**config.mk**
```make
export PLATFORM = asap7
export DESIGN_NAME = fifo_1wmr
export DESIGN_NICKNAME = d
export VERILOG_FILES = /design/src/rtl/fifo_1wmr_pkg.sv /design/src/rtl/fifo_1wmr_rotate.sv /design/src/rtl/fifo_1wmr.sv
export SDC_FILE = /design/constraint.sdc
export NUM_CORES = 1
export LEC_CHECK = 0
export BUFFER_PORTS_ARGS = -buffer_cell BUFx4_ASAP7_75t_R
export CORE_MARGIN = 1
export CORE_UTILIZATION = 55
export CORNER = BC
export DETAILED_ROUTE_END_ITERATION = 8
export MAX_ROUTING_LAYER = M5
export PLACE_DENSITY = 0.74
export SLEW_MARGIN = 20
export SYNTH_ARGS = -nofsm -noshare
export SYNTH_HDL_FRONTEND = slang
export SYNTH_SLANG_ARGS = --single-unit
```
**constraint.sdc**
```tcl
# times in ps, capacitances in fF
create_clock -name clk -period 562 [get_ports clk]
set_input_delay 112.4 -clock clk [delete_from_list [all_inputs] [get_ports clk]]
set_output_delay 112.4 -clock clk [all_outputs]
set_load 5 [all_outputs]
```
**src/rtl/fifo_1wmr_pkg.sv**
```systemverilog
// Shared scalar typedefs and helpers for the single-write, multi-read FIFO slice.
package fifo_1wmr_pkg;

  typedef logic        u1;
  typedef logic [31:0] u32;
  typedef logic [63:0] u64;

  // True when the set bits form a contiguous run starting at bit 0 (or none).
  function automatic u1 is_prefix_mask(input u32 m);
    return (m & (m + 32'd1)) == '0;
  endfunction

endpackage

```
**src/rtl/fifo_1wmr_rotate.sv**
```systemverilog
// Barrel rotator: lane i of the output takes input lane (i + shift) mod RNUM.
module fifo_1wmr_rotate
  import fifo_1wmr_pkg::*;
#(
  parameter type         TYPE = u64,
  parameter int unsigned RNUM = 4
) (
  input  logic [$clog2(RNUM)-1:0] shift_i,
  input  TYPE                     lanes_i [RNUM],
  output TYPE                     lanes_o [RNUM]
);

  localparam int unsigned BW = $clog2(RNUM);

  logic [BW-1:0] idx;

  always_comb begin
    idx = '0;
    for (int unsigned i = 0; i < RNUM; i++) begin
      idx        = BW'(i) + shift_i;
      lanes_o[i] = lanes_i[idx];
    end
  end

endmodule

```
**src/rtl/fifo_1wmr.sv**
```systemverilog
// Single-write, multi-read circular FIFO: one push per cycle, up to RNUM in-order pops
// per cycle from RNUM-way banked storage.
module fifo_1wmr
  import fifo_1wmr_pkg::*;
#(
  parameter int unsigned QLEN = 16,
  parameter type         TYPE = u64,
  parameter int unsigned RNUM = 4
) (
  input  logic            clk,
  input  logic            reset,
  input  logic            flush,
  input  logic            write_valid,
  input  TYPE             write,
  output logic            write_ready,
  output logic [RNUM-1:0] read_valid,
  output TYPE             read [RNUM],
  input  logic [RNUM-1:0] read_en
);

  localparam int unsigned ROWS = QLEN / RNUM;
  localparam int unsigned BW   = $clog2(RNUM);
  localparam int unsigned OW   = (ROWS > 1) ? $clog2(ROWS) : 1;
  localparam int unsigned PW   = $clog2(QLEN) + 1;

  localparam type ptr_t  = logic [PW-1:0];
  localparam type bank_t = logic [BW-1:0];
  localparam type off_t  = logic [OW-1:0];

  function automatic bank_t bank_of(input ptr_t p);
    return p[BW-1:0];
  endfunction

  function automatic off_t off_of(input ptr_t p);
    return (ROWS > 1) ? p[BW +: OW] : '0;
  endfunction

  ptr_t  head_q, head_d, tail_q, tail_d, count;
  u1     full, push;
  bank_t head_bank;
  off_t  head_off;
  off_t  rd_addr [RNUM];
  TYPE   bank_rd [RNUM];
  TYPE   mem_q   [RNUM][ROWS];

  assign count       = tail_q - head_q;
  assign full        = (head_q[PW-2:0] == tail_q[PW-2:0]) && (head_q[PW-1] != tail_q[PW-1]);
  assign write_ready = !full;
  assign push        = write_valid && write_ready;
  assign head_bank   = bank_of(head_q);
  assign head_off    = off_of(head_q);

  always_comb begin
    read_valid = '0;
    for (int unsigned i = 0; i < RNUM; i++) begin
      read_valid[i] = count > PW'(i);
    end
  end

  always_comb begin
    head_d = head_q + PW'($countones(read_en));
    tail_d = tail_q + PW'(push);
    if (reset || flush) begin
      head_d = '0;
      tail_d = '0;
    end
  end

  always_ff @(posedge clk) begin
    head_q <= head_d;
    tail_q <= tail_d;
  end

  always_ff @(posedge clk) begin
    if (push && !reset && !flush) begin
      mem_q[bank_of(tail_q)][off_of(tail_q)] <= write;
    end
  end

  // Banks below the head bank hold the entries that wrapped into the next row.
  always_comb begin
    for (int unsigned b = 0; b < RNUM; b++) begin
      rd_addr[b] = (ROWS > 1) ? head_off + off_t'(BW'(b) < head_bank) : '0;
      bank_rd[b] = mem_q[b][rd_addr[b]];
    end
  end

  fifo_1wmr_rotate #(
    .TYPE (TYPE),
    .RNUM (RNUM)
  ) u_rotate (
    .shift_i (head_bank),
    .lanes_i (bank_rd),
    .lanes_o (read)
  );

`ifndef SYNTHESIS
  always_ff @(posedge clk) begin
    if (!reset && !flush) begin
      assert (is_prefix_mask(32'(read_en)))
        else $error("read_en is not a prefix mask: %b", read_en);
      assert ((read_en & ~read_valid) == '0)
        else $error("read_en pops beyond read_valid: en=%b valid=%b", read_en, read_valid);
    end
  end
`endif

endmodule

```
[Word-level counts from Yosys, hierarchy flattened]
Memory sizes are Yosys's and may differ from the RTL's.
Cells that the tools add are included.
W data, S select, Z words.
Operators by class
  reductions and logical operators: 9
  equal/unequal tests: 2
  bitwise operators: 9
  multiplexer cells: 28
  shift operators: 0
  order comparisons: 17
  multiply operators: 0
  add/sub/neg operators: 12
  divide/modulo/power cells: 0
Operators by type and width (count)
  $mux W64: 17
  $bmux W64 S2: 8
  $mux W256: 1
  $demux W64 S2: 1
  $ge A3 B3 Y1 const B: 9
  $not A2 Y3: 9
  $gt A5 B1 Y1 const B: 2
  $gt A5 B2 Y1 const B: 2
  $add A2 B1 Y2: 3
  $add A5 B1 Y5: 1
  $add A5 B3 Y5: 1
  $logic_and A1 B1 Y1: 5
  $sub A5 B5 Y5: 1
  $add A1 B1 Y2: 2
  $add A2 B2 Y2 const A: 2
  $eq A4 B4 Y1: 1
  $lt A1 B2 Y1 const A: 2
  $add A2 B2 Y3: 1
  $logic_not A1 Y1: 3
  $lt A3 B1 Y1 const B: 1
  $add A1 B2 Y2 const A: 1
  $lt A2 B2 Y1 const A: 1
  $logic_or A1 B1 Y1: 1
  $mux W1: 1
  $ne A1 B1 Y1: 1
Storage, ports and cells
  output and inout bits: 261
  latch bits: 0
  memories kept: 1
  input port bits: 72
  bits in read-only memories: 0
  bits in registers: 10
  bits in writable memories: 1024
Memories
  mem_q: words 4, bits a word 256, read ports 4, clocked after memory_dff 0, write ports 1, line fifo_1wmr.sv:44  | TYPE mem_q [RNUM][ROWS];

[Longest topological paths before layout]
Gate-level depths: netlist (run 1).
  depth in word-level cells: 9
  gate-level depth with buffers: 13
  depth with buffers taken out: 9

[By module]
From an unflattened synthesis (run 1), not the netlist that was laid out.
Second synthesis, totals
  cells, all modules: 6496
  area total of the unflattened synthesis: 814.016 um^2
Modules (own cells, without submodules)
  fifo_1wmr: cells an instance 5073, area each 679.705 um^2, sequential area each 301.514 um^2, instances 1
  fifo_1wmr_rotate: cells an instance 1423, area each 134.311 um^2, sequential area each 0.000 um^2, instances 1

[Least setup slack after synthesis (run 1)]
No wires, ideal clock.
  kind: register to output
  start point: reg head_q[0] in the netlist's numbering
  end point: out read_valid[3]
  slack: 156.2 ps
  arrival: 293.4 ps
  path buffers: 4
  cell stages (with the launch flop): 14
  path through: DFFHQNx1 -> BUFx6f -> BUFx2 -> INVx1 -> BUFx2 -> BUFx2 -> NAND2x1 -> FAx1 -> INVx1 -> FAx1 -> XNOR2x2 -> NAND2x1 -> NOR2x1 -> INVx1
On the way
  cells in the longest elaborated chain, start to end: 2
RTL lines
  start: declaration: line fifo_1wmr.sv:38  | ptr_t head_q, head_d, tail_q, tail_d, count;
  start signal: assignment: line fifo_1wmr.sv:70  | head_q <= head_d;
  $sub A5 B5 Y5: line fifo_1wmr.sv:46  | assign count = tail_q - head_q;
  $gt A5 B2 Y1: line fifo_1wmr.sv:56  | read_valid[i] = count > PW'(i);
  end: declaration: line fifo_1wmr.sv:16  | output logic [RNUM-1:0] read_valid,
Every way passes these cells.

==> results of run 1 <==
## routing by layer
| metal | vias to the layer above | share of wire | track usage | routed length [um] |
|---|---|---|---|---|
| M1 | 21800 | - | - | - |
| M2 | 32000 | 0.38 | 0.345 | 7520 |
| M3 | 3763 | 0.48 | 0.285 | 9430 |
| M4 | 339 | 0.12 | 0.0378 | 2370 |
| M5 | 0 | 0.019 | 0.0180 | 375 |
| M6 | 0 | 0 | - | 0 |
| M7 | - | 0 | - | 0 |
## worst max-delay path by stage
stage                                    to  depth (start not counted)
floorplan                     read_valid[3]                         13
global placement    mem_q[1][214]$_DFFE_PP_                          8
detailed placement  mem_q[1][211]$_DFFE_PP_                          8
CTS                                read[72]                          8
global route                       read[88]                          8
finish                              read[2]                          8
## kinds of logic after synthesis
family,Yosys count
AOI/OAI and AO/OA,2285
xor gates and xnor gates,16
adders and majority gates,7
buffers and inverters,779
DFF,1034
and+or+nand+nor,2216
## cell usage in the layout (no fill, tap or decap), types with 13 or more instances in the layout
master / Yosys / final
AND2x2: 206 / 205
AND3x1: 350 / 344
AO21x1: 1157 / 1157
AO21x2: 40 / 40
AO22x1: 13 / 13
AO32x1: 31 / 31
AOI211x1: 22 / 22
AOI21x1: 171 / 171
AOI22x1: 38 / 38
BUFx16f: 0 / 51
BUFx3: 28 / 99
BUFx4: 4 / 332
BUFx6f: 33 / 61
DFFHQNx1: 1034 / 1030
INVx1: 137 / 133
NAND2x1: 362 / 356
NOR2x1: 986 / 985
OA211x2: 247 / 247
OA21x2: 345 / 345
OA222x2: 89 / 89
OA22x2: 38 / 38
OAI21x1: 32 / 32
OAI22x1: 36 / 36
OR2x2: 143 / 143
OR3x1: 95 / 93
OR5x1: 63 / 63
## metrics by stage
stage	instance area [um^2]	TNS [ps]
floorplan	798	0
global placement	809	0
detailed placement	809	0
CTS	833	0
global route	835	0
finish	835	-0.248
## cell type report
type	instances	area (um^2)	area share
multi-input combinational	4525	441	0.528
sequential	1034	302	0.361
timing repair buffer	495	52.4	0.0627
clock buffer	81	22.1	0.0264
tap	351	10.2	0.0123
inverter	137	6.12	0.00733
clock inverter	14	1.57	0.00189
## state kept, by name, indices dropped and copies added (netlist names)
name / cells
head_q: 5
mem_q: 1024
tail_q: 5
## power breakdown
| group | internal, W | switching [W] | leakage [nW] | total, W |
|---|---|---|---|---|
| Clock | 0.00113 | 0.00102 | 23.0 | 0.00215 |
| Sequential | 0.00293 | 0.0000862 | 132 | 0.00302 |
| Combinational | 0.00117 | 0.00128 | 430 | 0.00245 |
## timing repair
action	in CTS	in global routing
endpoints found under the setup margin	35	136
resized for setup	1	4
gates cloned	0	1
pin swaps	0	1
setup buffers	2	6
## critical path, stage by stage (launching register included)
cell and delay [ps]:
DFFHQNx3 65, AND2x2 43, OR2x2 50, BUFx6f 33
OA222x2 42, OA211x2 33, AOI21x1 11, AO21x1 25
BUFx4 26
==> out/results.ini, run 1 <==
[cts]
cts_buffers = 52
clk_pin_slew_ps = 17
clk_latency_ps = 87
cts-root-buf = BUFx8
cts_buffer_depth = 3
cts_tree = built
htreeDepth = 2
hold_buffers = 0
clock-sinks = 1034

[hold_path]
hp-start = mem_q[1][29]$_DFFE_PP_
hold_path.class = flop to flop
worstHoldEndpoint = mem_q[1][29]$_DFFE_PP_
hold_depth = 2

[grt]
track_usage = 0.183
grt_max_degree = 97
grt-ovfl-total = 0
first_global_vias = 49900
grt_pass1_wl_um = 29100

[synth]
yosys_register_bits = 1034
synthesis.area_um2 = 798
yosysWarnings = 1
async_flop_share = 0
synth-adder-area-share = 0.00161
yosysTopAreaCell = DFFHQNx1
synthSimpleGateAreaFrac = 0.247
synth_most_common_cell = AO21x1
synth-compound-area-share = 0.299
synth_comb_area_leader = compound AO/OA/AOI/OAI gates
synth_ff_type = DFFHQNx1
syn_nets = 6414
synth_top_area_frac = 0.378
synth_cell_types = 42
syn_inst = 6337
synth_area_per_cell_um2 = 0.126
ys_seq_area_frac = 0.378
synthTopCellsByCount = AO21x1, DFFHQNx1, NOR2x1
synth_area_leaders = DFFHQNx1, AO21x1, NOR2x1
synthXorXnorAreaFrac = 0.00329

[finish]
fill_cells = 7394
fin_nets = 6322
layout-drive-gt1-share = 0.279
area_delta_synth_final_pct = 4.67
antenna_cells = 0
postLayoutCoreUtil = 0.581
stdcell_count = 6637

[timing]
slew_headroom = 0.0941
slew_viol_final = 0
clock.fmax_mhz = 1780
worst_slack_ps = -0.248
setup_viol = 1
finalCritPeriodShare = 1.00
hold_ws_ps = 45.3
finalHoldViolCount = 0
fin_skew_ps = 13.5
fin_crit_ps = 562
tightest_slew_ps = 290
rsz0062_at_grt = false

[route]
drt_iter0_drc = 1436
dr.pass1.iters = 4
ant_nets = 0
post-route-drc-count = 0
vias_per_cell = 8.73
vias = 57900
drt_wl_total_um = 19700
wl_per_cell_um = 2.97

[floorplanning]
die_w_um = 40.1
io_pins = 333
initial_core_util = 0.555
dieArea_mm2 = 0.00161
fp.dieH_um = 40.1
num_rows = 140
core_mm2 = 0.00144

[critical_path]
cp-start-kind = flop
end_kind = output port
required_ps = 450
r2r_setup_slack_ps = 83
reg2reg_to = mem_q[1][236]$_DFFE_PP_
worstPathArrival_ps = 450
r2r_cells = 8
r2r-start = head_q[3]$_SDFF_PP0_
startpoint = head_q[0]$_SDFF_PP0_
worst-path-max-fanout = 44
crit_type = flop to output port

[outcome]
outcome = complete, but fails checks
violations = negative setup slack

[placement]
dp.cells = 6530
dp_hpwl_um = 12900
portBuffers = 332
gp_congestion = 0.643
pre_cts_slack_ps = 91.4

[pwr]
p_total_w = 0.00762
p_leak_nw = 585
powerDensity_mw_per_mm2 = 9120
peakVddDrop_mv = 6.30

[run]
max_cap_viol_count = 0

(Power assumes the default switching activity.)
==> run 2, diff against run 1 <==
CORE_MARGIN = 2.5   (was 1)
==> run 2 against run 1 <==
Against the previous run:
- the run now ends clean
- via count grew 0.30%
- design area shrank 0.18%
- setup slack gained 5.8 ps
- non-clock buffer count shrank 8
- sequential share of layout area grew 0.064 points
- cell count is essentially flat
- count of clock-buffer cells in the layout grew 3
- first-iteration DRC count grew 0.35%
- utilization shrank 0.10 points
- sequential power is essentially flat
==> out/results.ini, run 2 (synthesis results as in run 1) <==
[critical_path]
worst-path-max-fanout = 62  ; +41%
worstPathArrival_ps = 444  ; -6 ps
crit_type = flop to output port
required_ps = 450  ; about the same
r2r-start = head_q[2]$_SDFF_PP0_
end_kind = output port
reg2reg_to = mem_q[1][155]$_DFFE_PP_
r2r_cells = 8  ; unchanged
cp-start-kind = flop
r2r_setup_slack_ps = 64  ; -19 ps

[timing]
finalCritPeriodShare = 0.990  ; -0.0103
fin_skew_ps = 9.53  ; -3.99 ps
slew_viol_final = 0  ; unchanged
setup_viol = 0  ; -1
clock.fmax_mhz = 1800  ; +1.0%
tightest_slew_ps = 254  ; -36.1 ps
rsz0062_at_grt = false
fin_crit_ps = 556  ; -5.80 ps
fin_tns_setup_ps = 0  ; +0.248 ps
worst_slack_ps = 5.55  ; +5.80 ps
finalHoldViolCount = 0  ; unchanged
slew_headroom = 0.207  ; +0.113

[hold_path]
hold_path.class = flop to flop
worstHoldEndpoint = mem_q[1][28]$_DFFE_PP_
hold_depth = 2  ; unchanged
hp-start = mem_q[1][28]$_DFFE_PP_

[finish]
postLayoutCoreUtil = 0.580  ; -0.00103
largest_reg_flops = 1024  ; unchanged
layout-drive-gt1-share = 0.279  ; -0.000530
fin_nets = 6316  ; -0.095%
final_common_cell = AO21x1
design_area_um2 = 834  ; -0.18%
area_delta_synth_final_pct = 4.48
reg_top3 = mem_q x1024, head_q x5, tail_q x5
fill_cells = 7363  ; -0.42%
final_cell_mix = AO21x1, DFFHQNx1, NOR2x1
top_register = mem_q
stdcell_count = 6631  ; -0.090%
antenna_cells = 0  ; unchanged

[placement]
dp_hpwl_um = 13700  ; +5.8%
dp.cells = 6528  ; -0.031%
gp_congestion = 0.652  ; +1.4%
pre_cts_slack_ps = 86.3  ; -5.10 ps
portBuffers = 332  ; unchanged
dpl-instance-area_um2 = 809  ; about the same

[cts]
clk_pin_slew_ps = 16  ; -2 ps
cts_buffer_depth = 3  ; unchanged
cts_tree = built
cts_buffers = 54  ; +3.8%
htreeDepth = 2  ; unchanged
cts-root-buf = BUFx8
hold_buffers = 0  ; unchanged
clk_latency_ps = 84  ; -3 ps
clock-sinks = 1034  ; unchanged

[route]
dr.pass1.iters = 5  ; +1
vias = 58100  ; +0.30%
vias_per_cell = 8.76  ; +0.39%
wl_per_cell_um = 3.10  ; +4.6%
drt_wl_total_um = 20600  ; +4.5%
post-route-drc-count = 0  ; unchanged
ant_nets = 0  ; unchanged
drt_iter0_drc = 1441  ; +0.35%

[grt]
grt_pass1_wl_um = 30100  ; +3.3%
grt-ovfl-total = 0  ; unchanged
grt_max_degree = 107  ; +10%
track_usage = 0.165  ; -0.0187
first_global_vias = 49400  ; -0.86%

[floorplanning]
core_mm2 = 0.00144  ; unchanged
dieArea_mm2 = 0.00186  ; +16%
die_w_um = 43.1  ; +7.5%
io_pins = 333  ; unchanged
num_rows = 140  ; unchanged
fp.dieH_um = 43.1  ; +7.5%
initial_core_util = 0.555  ; unchanged

[pwr]
p_leak_nw = 583  ; -0.43%
peakVddDrop_mv = 6.49  ; +3.0%
powerDensity_mw_per_mm2 = 9130  ; +0.10%

[outcome]
outcome = finished clean

[run]
max_cap_viol_count = 0  ; unchanged

run 2: timing repair:
item	in CTS	in global routing
resized for setup	1	10
pin swaps	1	18
cloned	0	1
setup buffers	4	0
endpoints found under the setup margin	97	168
run 2: per-layer routing:
| layer | vias to the layer above | routed length (um) | GRT usage |
|---|---|---|---|
| M7 | - | 0 | - |
| M6 | 0 | 0 | - |
| M5 | 0 | 432 | 0.0174 |
| M4 | 345 | 2600 | 0.0356 |
| M3 | 3926 | 9800 | 0.256 |
| M2 | 32000 | 7750 | 0.305 |
| M1 | 21800 | - | - |
run 2: per-stage QoR:
step           hold WS, ps  total power (W)
2_1_floorplan         44.0          0.00498
3_3_place_gp          44.7          0.00557
3_5_place_dp          44.8          0.00558
4_1_cts               42.7          0.00762
5_1_grt               46.1          0.00777
6_report              45.3          0.00761
run 2: final cells by class:
| class | instances | area [um^2] | share of cell area |
|---|---|---|---|
| multi-input cells | 4525 | 441 | 0.529 |
| repair buffers | 487 | 51.1 | 0.0613 |
| well taps | 351 | 10.2 | 0.0123 |
| clock inverters | 13 | 1.39 | 0.00166 |
| clock buffers | 84 | 22.0 | 0.0264 |
| inverters | 137 | 6.15 | 0.00738 |
| flip-flops and latches | 1034 | 302 | 0.362 |
run 2: how the worst max path moves through the flow:
stage / cells past startpoint / from / end
after floorplan: 13 / head_q[0]$_SDFF_PP0_ / read_valid[3]
after global placement: 8 / head_q[3]$_SDFF_PP0_ / read[24]
after detailed placement: 8 / head_q[3]$_SDFF_PP0_ / read[24]
after CTS: 8 / head_q[2]$_SDFF_PP0_ / read[175]
after global routing: 8 / head_q[3]$_SDFF_PP0_ / read[66]
final: 8 / head_q[2]$_SDFF_PP0_ / read[83]
run 2: critical path: stages (launching register included):
cell and delay (ps):
DFFHQNx3 70, INVx3 17, BUFx6f 21, OA211x2 71, AO21x1 23, AO222x2 38, NOR2x1 11, AOI21x1 9
BUFx4 27
run 2: power by group:
part           leakage [nW]  internal (W)  total [W]  switching [W]
Combinational           428       0.00118    0.00247        0.00129
Sequential              132       0.00294    0.00302      0.0000885
Clock                  22.6       0.00111    0.00212        0.00101
==> run 3, diff against run 2 <==
CELL_PAD_IN_SITES_DETAIL_PLACEMENT = 1   (was default)
CELL_PAD_IN_SITES_GLOBAL_PLACEMENT = 1   (was default)
CORE_UTILIZATION = 53   (was 55)
PLACE_DENSITY = 0.86   (was 0.74)
==> run 3 against run 2 <==
Against the previous run:
- the run now ends with negative setup slack unresolved
- fmax decreased by 2.2%
- clock power hardly changed
- utilization is 1.7 points lower
- count of clock-buffer cells in the layout is 2 higher
- sequential share of layout area down 0.12 points
- power barely moved
- non-clock buffer count up 16
- combinational power is essentially flat
- clock skew rose by 0.75 ps
- sequential power barely moved
- largest cell class unchanged
- largest power group unchanged
- highest routed layer unchanged
==> out/results.ini, run 3 (synthesis results as in run 1) <==
[critical_path]
cp_cell_sequence = INVx5, BUFx6f, BUFx16f, OA211x2, AO21x1, OR2x2, OA211x2, AO21x1, BUFx4
worstPathArrival_ps = 456  ; +12 ps
worst-path-max-fanout = 64  ; +3.2%
critPathBufInv = 4  ; +1
required_ps = 450  ; about the same
startpoint = head_q[2]$_SDFF_PP0_
crit_type = flop to output port
slowest_delay_ps = 61  ; -11 ps
end_kind = output port
r2r-start = head_q[3]$_SDFF_PP0_
worst_path_max_delay_cell = DFFHQNx3
cp_top_family = compound AO/OA/AOI/OAI gates
cp-start-kind = flop

[timing]
fin_crit_ps = 569  ; +12.2 ps
slew_viol_final = 0  ; unchanged
finalHoldViolCount = 0  ; unchanged
tightest_slew_ps = 297  ; +43.7 ps
setup_viol = 2  ; +2
fin_skew_ps = 10.3  ; +0.747 ps
worst_slack_ps = -6.69  ; -12.2 ps
hold_ws_ps = 45.4  ; +0.178 ps
clock.fmax_mhz = 1760  ; -2.2%
rsz0062_at_grt = true
slew_headroom = 0.0704  ; -0.137
finalCritPeriodShare = 1.01  ; +0.0218

[grt]
track_usage = 0.168  ; +0.00346
first_global_vias = 53200  ; +7.6%
grt_pass1_wl_um = 31500  ; +4.9%
grt-ovfl-total = 0  ; unchanged
grt_max_degree = 112  ; +4.7%

[route]
route.m3.wl_um = 10600  ; +8.4%
vias = 58400  ; +0.45%
dr_wl_m4_um = 2560  ; -1.4%
drt_iter0_drc = 1429  ; -0.83%
post-route-drc-count = 0  ; unchanged
ant_nets = 0  ; unchanged
highest_layer = M5
vias_per_cell = 8.78  ; +0.18%
wl_per_cell_um = 3.24  ; +4.5%
dr.pass1.iters = 4  ; -1
drt_wl_total_um = 21600  ; +4.8%
m2_length_um = 7880  ; +1.6%

[finish]
design_area_um2 = 836  ; +0.33%
reg_top3 = mem_q x1024, head_q x5, tail_q x5
top_register = mem_q
area_delta_synth_final_pct = 4.83
postLayoutCoreUtil = 0.563  ; -0.0167
largest_reg_flops = 1024  ; unchanged
layout-drive-gt1-share = 0.280  ; +0.00165
fill_cells = 10200  ; +39%
multi_input_area_um2 = 441  ; about the same
fin_nets = 6331  ; +0.24%
antenna_cells = 0  ; unchanged
final_cell_mix = AO21x1, DFFHQNx1, NOR2x1
regArea_um2 = 302  ; unchanged
final_common_cell = AO21x1

[cts]
clk_latency_ps = 84  ; about the same
cts-root-buf = BUFx8
clk_pin_slew_ps = 15  ; about the same
clock-sinks = 1034  ; unchanged
cts_buffer_depth = 3  ; unchanged
cts_buffers = 53  ; -1.9%
cts_tree = built
htreeDepth = 2  ; unchanged

[floorplanning]
initial_core_util = 0.537  ; -0.0177
dieArea_mm2 = 0.00192  ; +3.3%
die_w_um = 43.8  ; +1.7%
fp.dieH_um = 43.8  ; +1.7%
core_mm2 = 0.00148  ; +3.3%
io_pins = 333  ; unchanged
num_rows = 142  ; +1.4%

[placement]
gp_congestion = 0.621  ; -4.8%
dp_hpwl_um = 14500  ; +6.2%
dpl-instance-area_um2 = 810  ; +0.11%
pre_cts_slack_ps = 80.3  ; -6.07 ps
portBuffers = 332  ; unchanged

[outcome]
violations = negative setup slack
outcome = complete, but fails checks

[hold_path]
hold_path.class = flop to flop
hp-start = mem_q[1][30]$_DFFE_PP_

[pwr]
p_leak_nw = 586  ; +0.66%
peakVddDrop_mv = 4.05  ; -38%
powerDensity_mw_per_mm2 = 9100  ; -0.34%

[run]
max_cap_viol_count = 0  ; unchanged

[run 3: worst min-delay path: cells and delay by family (launching register included)]
kind,cells,cell delay [ps]
compound gates,1,12
simple gates,1,7
flops,1,39
[run 3: what timing repair did]
item                       CTS  global route
hold buffers                 0             0
resized for setup            3             2
gates cloned                 0             1
pin swaps                    0             6
setup endpoints to repair   29           102
setup buffers                0             7
[run 3: power breakdown]
| group | switching (W) | internal [W] | total [W] | leakage [nW] |
|---|---|---|---|---|
| sequential | 0.0000874 | 0.00294 | 0.00302 | 132 |
| combinational | 0.00130 | 0.00118 | 0.00248 | 432 |
| clock | 0.00100 | 0.00110 | 0.00210 | 22.3 |
[run 3: path summary, 6_finish.rpt]
kind,slack (ps),end,cells after the start
hold reg to reg,45,mem_q[1][30]$_DFFE_PP_,2
hold / removal,45,mem_q[1][30]$_DFFE_PP_,2
setup reg to reg,25,mem_q[2][91]$_DFFE_PP_,8
setup / recovery,-7,read[37],9
[run 3: cell type report]
class,instances,area share
clock buffers,86,0.0264
clock inverters,8,0.00148
inverters,137,0.00734
multi-input cells,4525,0.528
flip-flops and latches,1034,0.361
well taps,356,0.0124
repair buffers,503,0.0642
[run 3: through the flow]
stage          power (W)  setup TNS [ps]  instances
5_1_grt          0.00777           -26.3       6649
3_5_place_dp     0.00560               0       6540
6_report         0.00761           -12.4       6649
4_1_cts          0.00761               0       6634
3_3_place_gp     0.00558               0       6540
2_1_floorplan    0.00498               0       6337
[run 3: layer usage]
metal / up-vias / track usage
M7: - / -
M6: 0 / -
M5: 0 / 0.0190
M4: 392 / 0.0365
M3: 3369 / 0.271
M2: 32800 / 0.299
M1: 21800 / -
